**config.mk**
```make
export PLATFORM = ihp-sg13g2
export DESIGN_NAME = io_stage
export DESIGN_NICKNAME = d
export VERILOG_FILES = /design/src/rtl/io_stage.sv
export SDC_FILE = /design/constraint.sdc
export NUM_CORES = 1
export LEC_CHECK = 0
export ABC_AREA = 0
export BUFFER_PORTS_ARGS = -buffer_cell sg13g2_buf_2
export CORE_AREA = 24 24 260 263
export CTS_BUF_LIST = sg13g2_buf_16
export DETAILED_ROUTE_END_ITERATION = 8
export DIE_AREA = 0 0 284 287
export HOLD_SLACK_MARGIN = 0.06
export PLACE_DENSITY = 0.78
export SETUP_SLACK_MARGIN = 0.2
export SYNTH_ARGS = -nofsm -noshare
export SYNTH_HDL_FRONTEND = slang
export SYNTH_SLANG_ARGS = --single-unit
```
**constraint.sdc**
```tcl
create_clock -name clock -period 1.2 [get_ports clock]
set_input_delay 0.18 -clock clock [delete_from_list [all_inputs] [get_ports clock]]
set_output_delay 0.18 -clock clock [all_outputs]
set_load 0.1 [all_outputs]
```
**src/rtl/io_stage.sv**
```systemverilog
// IO pipeline stage: aligns load data from the data SRAM, owns the HI/LO pair,
// and hands the final GPR write data to WB and the ID forwarding network.
package ex_stage_params;
    typedef struct packed {
        logic        valid;
        logic [31:0] program_count;
        logic [31:0] alu_result;
        logic [31:0] source_register_data;
        logic [4:0]  destination_register;
        logic        register_write;
        logic [1:0]  memory_address_final;
        logic        is_load_left;
        logic        is_load_right;
        logic        is_load_half_word;
        logic        is_load_byte;
        logic        memory_io_unsigned;
        logic        result_is_from_memory;
        logic        multiply_valid;
        logic [63:0] multiply_result;
        logic        divide_valid;
        logic        divide_result_valid;
        logic [31:0] divide_result;
        logic [31:0] divide_remain;
        logic        result_high;
        logic        result_low;
        logic        high_low_write;
    } EXToIOData;
endpackage

module io_stage (
    input  logic                        clock,
    input  logic                        reset,
    input  logic                        wb_allow_in,
    output logic                        io_allow_in,
    input  ex_stage_params::EXToIOData  ex_to_io_bus,
    input  logic [31:0]                 data_ram_read_data,
    output logic                        io_to_wb_valid,
    output logic [31:0]                 io_to_wb_program_count,
    output logic [4:0]                  io_to_wb_destination_register,
    output logic                        io_to_wb_register_write,
    output logic [31:0]                 io_to_wb_result,
    output logic                        io_to_id_back_pass_valid,
    output logic                        io_to_id_back_pass_data_valid,
    output logic [4:0]                  io_to_id_back_pass_register,
    output logic [31:0]                 io_to_id_back_pass_data
);

    logic        io_valid;
    logic        io_ready_go;
    logic        handoff;

    logic [31:0] pc_q;
    logic [31:0] alu_q;
    logic [31:0] src_q;
    logic [4:0]  dest_q;
    logic        reg_write_q;
    logic [1:0]  addr_q;
    logic        load_left_q;
    logic        load_right_q;
    logic        load_half_q;
    logic        load_byte_q;
    logic        unsigned_q;
    logic        from_mem_q;
    logic        mult_q;
    logic [63:0] mult_result_q;
    logic        div_q;
    logic        result_high_q;
    logic        result_low_q;
    logic        hl_write_q;

    logic [31:0] hi;
    logic [31:0] lo;

    logic [7:0]  byte_data;
    logic [15:0] half_data;
    logic [31:0] lwl_data;
    logic [31:0] lwr_data;
    logic [31:0] load_data;
    logic [31:0] result;

    // The divider keeps running in EX after the DIV has moved here, so its
    // handshake and results are taken from the live bus, not the latched copy.
    assign io_ready_go = !(ex_to_io_bus.divide_valid && !ex_to_io_bus.divide_result_valid);
    assign io_allow_in = !io_valid || (io_ready_go && wb_allow_in);
    assign handoff     = io_valid && io_ready_go && wb_allow_in;

    always_ff @(posedge clock) begin
        if (reset) begin
            io_valid <= 1'b0;
        end else if (io_allow_in) begin
            io_valid <= ex_to_io_bus.valid;
        end
    end

    always_ff @(posedge clock) begin
        if (reset) begin
            pc_q          <= '0;
            alu_q         <= '0;
            src_q         <= '0;
            dest_q        <= '0;
            reg_write_q   <= 1'b0;
            addr_q        <= '0;
            load_left_q   <= 1'b0;
            load_right_q  <= 1'b0;
            load_half_q   <= 1'b0;
            load_byte_q   <= 1'b0;
            unsigned_q    <= 1'b0;
            from_mem_q    <= 1'b0;
            mult_q        <= 1'b0;
            mult_result_q <= '0;
            div_q         <= 1'b0;
            result_high_q <= 1'b0;
            result_low_q  <= 1'b0;
            hl_write_q    <= 1'b0;
        end else if (ex_to_io_bus.valid && io_allow_in) begin
            pc_q          <= ex_to_io_bus.program_count;
            alu_q         <= ex_to_io_bus.alu_result;
            src_q         <= ex_to_io_bus.source_register_data;
            dest_q        <= ex_to_io_bus.destination_register;
            reg_write_q   <= ex_to_io_bus.register_write;
            addr_q        <= ex_to_io_bus.memory_address_final;
            load_left_q   <= ex_to_io_bus.is_load_left;
            load_right_q  <= ex_to_io_bus.is_load_right;
            load_half_q   <= ex_to_io_bus.is_load_half_word;
            load_byte_q   <= ex_to_io_bus.is_load_byte;
            unsigned_q    <= ex_to_io_bus.memory_io_unsigned;
            from_mem_q    <= ex_to_io_bus.result_is_from_memory;
            mult_q        <= ex_to_io_bus.multiply_valid;
            mult_result_q <= ex_to_io_bus.multiply_result;
            div_q         <= ex_to_io_bus.divide_valid;
            result_high_q <= ex_to_io_bus.result_high;
            result_low_q  <= ex_to_io_bus.result_low;
            hl_write_q    <= ex_to_io_bus.high_low_write;
        end
    end

    always_ff @(posedge clock) begin
        if (reset) begin
            hi <= '0;
            lo <= '0;
        end else if (handoff && hl_write_q) begin
            if (mult_q) begin
                hi <= mult_result_q[63:32];
                lo <= mult_result_q[31:0];
            end else if (div_q) begin
                hi <= ex_to_io_bus.divide_remain;
                lo <= ex_to_io_bus.divide_result;
            end else begin
                if (result_high_q) hi <= src_q;
                if (result_low_q)  lo <= src_q;
            end
        end
    end

    // Load alignment, LWL/LWR merge with the old rt value, then result select.
    always_comb begin
        byte_data = 8'h00;
        lwl_data  = data_ram_read_data;
        lwr_data  = data_ram_read_data;
        case (addr_q)
            2'd0: begin
                byte_data = data_ram_read_data[7:0];
                lwl_data  = {data_ram_read_data[7:0], src_q[23:0]};
                lwr_data  = data_ram_read_data;
            end
            2'd1: begin
                byte_data = data_ram_read_data[15:8];
                lwl_data  = {data_ram_read_data[15:0], src_q[15:0]};
                lwr_data  = {src_q[31:24], data_ram_read_data[31:8]};
            end
            2'd2: begin
                byte_data = data_ram_read_data[23:16];
                lwl_data  = {data_ram_read_data[23:0], src_q[7:0]};
                lwr_data  = {src_q[31:16], data_ram_read_data[31:16]};
            end
            2'd3: begin
                byte_data = data_ram_read_data[31:24];
                lwl_data  = data_ram_read_data;
                lwr_data  = {src_q[31:8], data_ram_read_data[31:24]};
            end
            default: ;
        endcase
        half_data = addr_q[1] ? data_ram_read_data[31:16] : data_ram_read_data[15:0];

        if (load_left_q) begin
            load_data = lwl_data;
        end else if (load_right_q) begin
            load_data = lwr_data;
        end else if (load_byte_q) begin
            load_data = unsigned_q ? {24'h0, byte_data} : {{24{byte_data[7]}}, byte_data};
        end else if (load_half_q) begin
            load_data = unsigned_q ? {16'h0, half_data} : {{16{half_data[15]}}, half_data};
        end else begin
            load_data = data_ram_read_data;
        end

        if (from_mem_q) begin
            result = load_data;
        end else if (result_high_q && !hl_write_q) begin
            result = hi;
        end else if (result_low_q && !hl_write_q) begin
            result = lo;
        end else begin
            result = alu_q;
        end
    end

    assign io_to_wb_valid                = io_valid && io_ready_go;
    assign io_to_wb_program_count        = pc_q;
    assign io_to_wb_destination_register = dest_q;
    assign io_to_wb_register_write       = reg_write_q;
    assign io_to_wb_result               = result;

    assign io_to_id_back_pass_valid      = io_valid && reg_write_q;
    assign io_to_id_back_pass_data_valid = io_to_id_back_pass_valid && io_ready_go;
    assign io_to_id_back_pass_register   = dest_q;
    assign io_to_id_back_pass_data       = result;

endmodule

```
==> results.toml, run 1 <==
[job]
maxCapViolCount = 0

[global_route]
use_metal3 = 0.236
grt_pass1_vias = 17300
grt_use_metal4 = 0.0317
grt_overflow = 0
busiest_layer = "Metal2"
grt_usage = 0.160
grt_antenna_before_repair = 0
grt_use_metal2 = 0.394
grt_pass1_wl_mm = 145
grt_start_max_net_pins = 9

[sta]
skew_ns = 0.00873
setup_slack_ns = -0.743
hold_ws_ns = 0.0912
max_freq_mhz = 515
finalSetupViolCount = 129
slew_headroom = 0.867
slew_violations = 0
fin_crit_ns = 1.94
grt_setup_unrepaired = "yes"
drv_fanout = 0
tightest_slew_ns = 0.333
hold_viol_final = 0
fin_crit_sh = 1.62

[detailed_routing]
drt_iter0_drc = 2250
first_pass_iters = 5
wl_per_cell_um = 42.5
dr_total_vias = 19500
drt_wl_total_mm = 120
via_per_inst = 6.90
drc = 0
postRouteAntennaNets = 0

[critical_path]
reg2reg_setup_slack_ns = -0.11
critPathKind = "flop to primary output"
cp-end-kind = "primary output"
critPathArrivalTime_ns = 1.76
required_ns = 1.02
reg2reg_depth = 9
reg2reg_to = "hi[30]$_SDFFE_PP0P_"
r2r_start = "hl_write_q$_SDFFE_PP0P_"
critPathLaunchType = "flop"
cp_max_fo = 3

[clock_network]
cts_sinks = 244
clk_pin_slew_ns = 0.03
insertion_delay_ns = 0.27
cts_buffers = 40
cts_root_buf = "buf_16"
cts_buffer_depth = 3
h-tree-depth = 3
cts_tree = "done"

[synth]
syn_area_per_cell_sq_um = 14.9
ys_types = 30
synth_comb_area_leader = "simple AND/OR/NAND/NOR gates"
ys_warn_count = 1
synth-compound-area-share = 0.171
ys_seq_area_frac = 0.436
synthXorXnorAreaFrac = 0
yosys.area_share.simple = 0.209
synth_area_leaders = "dfrbpq_1, nand2_1, a21oi_1"
synth_area_sq_um = 27400
synth.top_cell.area_share = 0.436
synth_top_flop_cell = "dfrbpq_1"
synth_common_cells = "nand2_1, a21oi_1, dfrbpq_1, mux2_1, o21ai_1"
synth-seq-cells = 244
synth_mux_area_frac = 0.0828
synth.most_common_cell = "nand2_1"
syn_inst = 1843
synth.largest_area_cell = "dfrbpq_1"

[layout]
multi_input_area_sq_um = 15700
drive_gt1_frac = 0.516
nNetsFinal = 3102
area_delta_synth_final_pct = 72.0
antennaDiodeCount = 0
fillers = 1475
seqCellArea_sq_um = 12000

[min_path]
hold_start = "ex_to_io_bus[117]"
hp-class = "input pin to flop"
hold_end = "mult_result_q[48]$_SDFFE_PP0P_"
min_path_cells = 3

[placement]
io_buffer_count = 390
dp_hpwl_mm = 74.3
place_congestion = 0.619
pre_cts_ws_ns = -0.484

[power_and_ir_drop]
seqPwrFrac = 0.441
p_sw_frac = 0.254
combPwrFrac = 0.265
p_per_area_nw_per_um2 = 562
p_switching_uw = 6730
p_clk_frac = 0.293
p_leak_uw = 1.16
ir_drop_uv = 11700
power.internal_uw = 19700

[floorplanning]
core_area_sq_um = 55200
rows = 62
io_pins = 391
fp.dieH_um = 287
die_w_um = 284
start_util = 0.496
design.die.area_sq_um = 81500
taps = 0

[outcome]
violations = "negative setup slack"
status = "complete, but fails checks"
[state kept, by name, summed over array words and instances, names as in the netlist, 2 cells and up]
register,cells
mult_result_q,64
alu_q,32
hi,32
io_to_wb_program_count,32
lo,32
src_q,32
io_to_id_back_pass_register,5
addr_q,2
[worst max path at each step]
stage                              startpoint                     endpoint  slack (ns)
finish              result_low_q$_SDFFE_PP0P_  io_to_id_back_pass_data[30]       -0.74
global route           addr_q[0]$_SDFFE_PP0P_          io_to_wb_result[19]       -0.81
CTS                  load_byte_q$_SDFFE_PP0P_  io_to_id_back_pass_data[30]       -0.59
detailed placement     addr_q[0]$_SDFFE_PP0P_  io_to_id_back_pass_data[30]       -0.48
global placement       addr_q[0]$_SDFFE_PP0P_  io_to_id_back_pass_data[30]       -0.41
floorplan              addr_q[0]$_SDFFE_PP0P_          io_to_wb_result[19]       -1.23
[cells in the final DEF (no fill, tap or decap), drive strengths merged, types with 14 or more instances in the layout]
master	Yosys	routed
tiehi	1	244
dlygate4sd3	0	56
a22oi	23	23
nor2b	52	52
a21oi	331	331
mux2	125	125
dfrbpq	244	244
nor2	19	19
o21ai	109	109
buf	220	899
nand2b	30	30
nand3	14	14
and2	21	21
nand2	599	599
a221oi	22	22
[critical path, cell delays in order, from the launching register on]
cell      delay, ns
dfrbpq_1       0.20
buf_2          0.11
nor2b_2        0.13
buf_2          0.12
nand2_1        0.15
nand3_1        0.17
a21oi_2        0.11
a221oi_1       0.21
buf_4          0.21
buf_16         0.10
[metrics by stage]
stage | cell area, sq um | util | TNS (ns) | instances | power (uW)
finish | 47100 | 0.853 | -42.33 | 2822 | 26500
global route | 47100 | 0.853 | -53.50 | 2822 | 26900
CTS | 44200 | 0.801 | -33.75 | 2757 | 25300
detailed placement | 37400 | 0.677 | -22.52 | 2641 | 17100
global placement | 37400 | 0.677 | -17.87 | 2640 | 17000
floorplan | 31100 | - | -34.06 | 2086 | 14900
[layout make-up]
type / instances / area share
tie cells: 244 / 0.0376
multi-input cells: 1367 / 0.333
clock inverters: 1 / 0.000231
flip-flops and latches: 244 / 0.254
inverters: 11 / 0.00150
repair buffers: 914 / 0.334
clock buffers: 41 / 0.0395
[routing by layer]
| layer | share of wire | wire length (um) |
|---|---|---|
| Metal3 | 0.39 | 47000 |
| Metal4 | 0.15 | 18500 |
| Metal2 | 0.45 | 53900 |
| Metal5 | 0.0053 | 636 |
[power by group through the flow]
stage	logic, uW	registers, uW	clock network, uW
detailed placement	5370	11700	0
global placement	5280	11700	0
finish	7020	11700	7770
global route	7200	11700	7970
floorplan	3060	11800	0
CTS	6190	11600	7510
[cell families after synthesis]
family,after synthesis
flip-flops,244
buffers and inverters,231
AND/OR/NAND/NOR,748
AO/OA/AOI/OAI,494
other,1
multiplexers,125
[timing repair]
item                       in CTS  in global routing
setup endpoints to repair     305                311
hold endpoints to repair       20                 36
pin swaps                     206                137
setup buffers                  54                 29
hold buffers                   20                 36
gates resized for setup       563                299
No activity file was read; power rests on OpenSTA's default activity.
==> run 2, diff against run 1 <==
- RECOVER_POWER: not set -> 25
==> run 2 against run 1 <==
Effect of this change:
- the run still ends with negative setup slack unresolved
- hold slack about the same
- count of clock-buffer cells in the layout is the same
- power hardly changed
- global-route usage is the same
- critical path depth up 3
- die area is the same
- flip-flop and latch count unchanged
- clock skew barely moved
- sequential power about the same
- critical path type unchanged
- critical endpoint is now io_to_id_back_pass_data[19]
==> results.toml, run 2 (synthesized netlist as in run 1, its figures left out) <==
[outcome]
status = "complete, but fails checks"
violations = "negative setup slack"

[sta]
hold_viol_final = 0
max_freq_mhz = 515
tightest_slew_ns = 0.451
drv_fanout = 0
setup_slack_ns = -0.742
fin_crit_sh = 1.62
slew_headroom = 0.820
slew_violations = 0
finalSetupViolCount = 176
hold_ws_ns = 0.0910
skew_ns = 0.00850
grt_setup_unrepaired = "yes"
fin_crit_ns = 1.94

[global_route]
grt_antenna_before_repair = 0
grt_start_max_net_pins = 9
grt_pass1_wl_mm = 145
grt_usage = 0.160
grt_pass1_vias = 17300
grt_overflow = 0

[critical_path]
critPathKind = "flop to primary output"
crit_slowest_cell = "dfrbpq_2"
required_ns = 1.02
critPathLaunch = "addr_q[0]$_SDFFE_PP0P_"
cp_max_fo = 7
critPathLaunchType = "flop"
r2r_start = "io_valid$_SDFFE_PP0P_"
path_cells = "buf_1 > buf_2 > buf_8 > buf_8 > buf_16 > buf_1 > mux2_1 > mux2_1 > nor2_1 > a221oi_1 > buf_4 > buf_16"
critPathArrivalTime_ns = 1.76
cp-end-kind = "primary output"
critical-path-max-stage-delay_ns = 0.19

[clock_network]
cts_buffer_depth = 3
cts_buffers = 40
h-tree-depth = 3
insertion_delay_ns = 0.27
cts_sinks = 244
cts_tree = "done"
cts_root_buf = "buf_16"
clk_pin_slew_ns = 0.03

[detailed_routing]
wl_per_cell_um = 42.5
drt_iter0_drc = 2276
via_per_inst = 6.86
drt_wl_total_mm = 120
drc = 0
postRouteAntennaNets = 0
first_pass_iters = 6
dr_total_vias = 19400

[layout]
area_delta_synth_final_pct = 71.7
final_common_cell = "nand2_2"
nNetsFinal = 3102
drive_gt1_frac = 0.504
final_core_util = 0.852
finalNonFillerCells = 2822
fillers = 1500
max_flop_register = "mult_result_q"
antennaDiodeCount = 0
largest_register_ff_count = 64
layout_common_cells = "nand2_2, buf_2, a21oi_2, tiehi, dfrbpq_1"

[floorplanning]
core_area_sq_um = 55200
fp.dieH_um = 287
io_pins = 391
die_w_um = 284
taps = 0
rows = 62
design.die.area_sq_um = 81500
start_util = 0.496

[placement]
dp_cells = 2641
io_buffer_count = 390
place_congestion = 0.619
dp_hpwl_mm = 74.3
pre_cts_ws_ns = -0.484

[min_path]
hold_start = "ex_to_io_bus[117]"
hp-class = "input pin to flop"

[job]
maxCapViolCount = 0

[power_and_ir_drop]
p_per_area_nw_per_um2 = 562
p_leak_uw = 1.16
ir_drop_uv = 11700
[run 2: changes by cell type in the layout (fill, tap and decap cells not counted)]
cell      change
dfrbpq_1      +1
buf_2        -34
dfrbpq_2      -1
buf_1        +34
[run 2: through the flow]
step / total power (uW) / TNS [ns] / instance area, sq um
2_1_floorplan: 14900 / -34.06 / 31100
3_3_place_gp: 17000 / -17.87 / 37400
3_5_place_dp: 17100 / -22.52 / 37400
4_1_cts: 25300 / -33.75 / 44200
5_1_grt: 26800 / -66.07 / 47100
6_report: 26400 / -44.95 / 47100
[run 2: layout make-up]
type | count | area (sq um) | share of cell area
inverters | 11 | 70.8 | 0.00150
clock buffers | 41 | 1860 | 0.0395
flip-flops and latches | 244 | 12000 | 0.254
multi-input cells | 1367 | 15700 | 0.333
repair buffers | 914 | 15700 | 0.333
clock inverters | 1 | 10.9 | 0.000231
tie cells | 244 | 1770 | 0.0376
[run 2: critical path: cells and delay by family, from the launching register on]
kind            cells  cell delay (ns)
mux                 2             0.31
compound gates      1             0.15
simple gates        1             0.06
flops               1             0.19
buf+inv             8             0.78
[run 2: what timing repair did]
item / in CTS / in global routing
hold buffers: 20 / 36
resized for setup: 563 / 299
endpoints found under the setup margin: 305 / 311
setup buffers: 54 / 29
pin swaps: 206 / 137
gates cloned: 0 / 0
hold endpoints to repair: 20 / 36
[run 2: path summary, 6_finish.rpt]
| path | to | slack [ns] | cells after the start |
|---|---|---|---|
| worst max register to register | hi[30]$_SDFFE_PP0P_ | -0.12 | 9 |
| worst min register to register | io_to_wb_program_count[25]$_SDFFE_PP0P_ | 0.30 | 2 |
| worst max-delay path | io_to_id_back_pass_data[19] | -0.74 | 12 |
| worst min-delay path | mult_result_q[48]$_SDFFE_PP0P_ | 0.09 | 3 |
[run 2: where the power goes]
part | internal [uW] | switching (uW)
combinational | 3290 | 3710
sequential | 11400 | 235
clock | 4990 | 2770
[run 2: per-layer routing]
metal | vias to the layer above | global-route usage | wire [um]
Metal3 | 1960 | 0.236 | 46900
Metal4 | 111 | 0.0317 | 18200
Metal1 | 8048 | - | -
Metal5 | - | 0.000546 | 721
Metal2 | 9249 | 0.394 | 54100
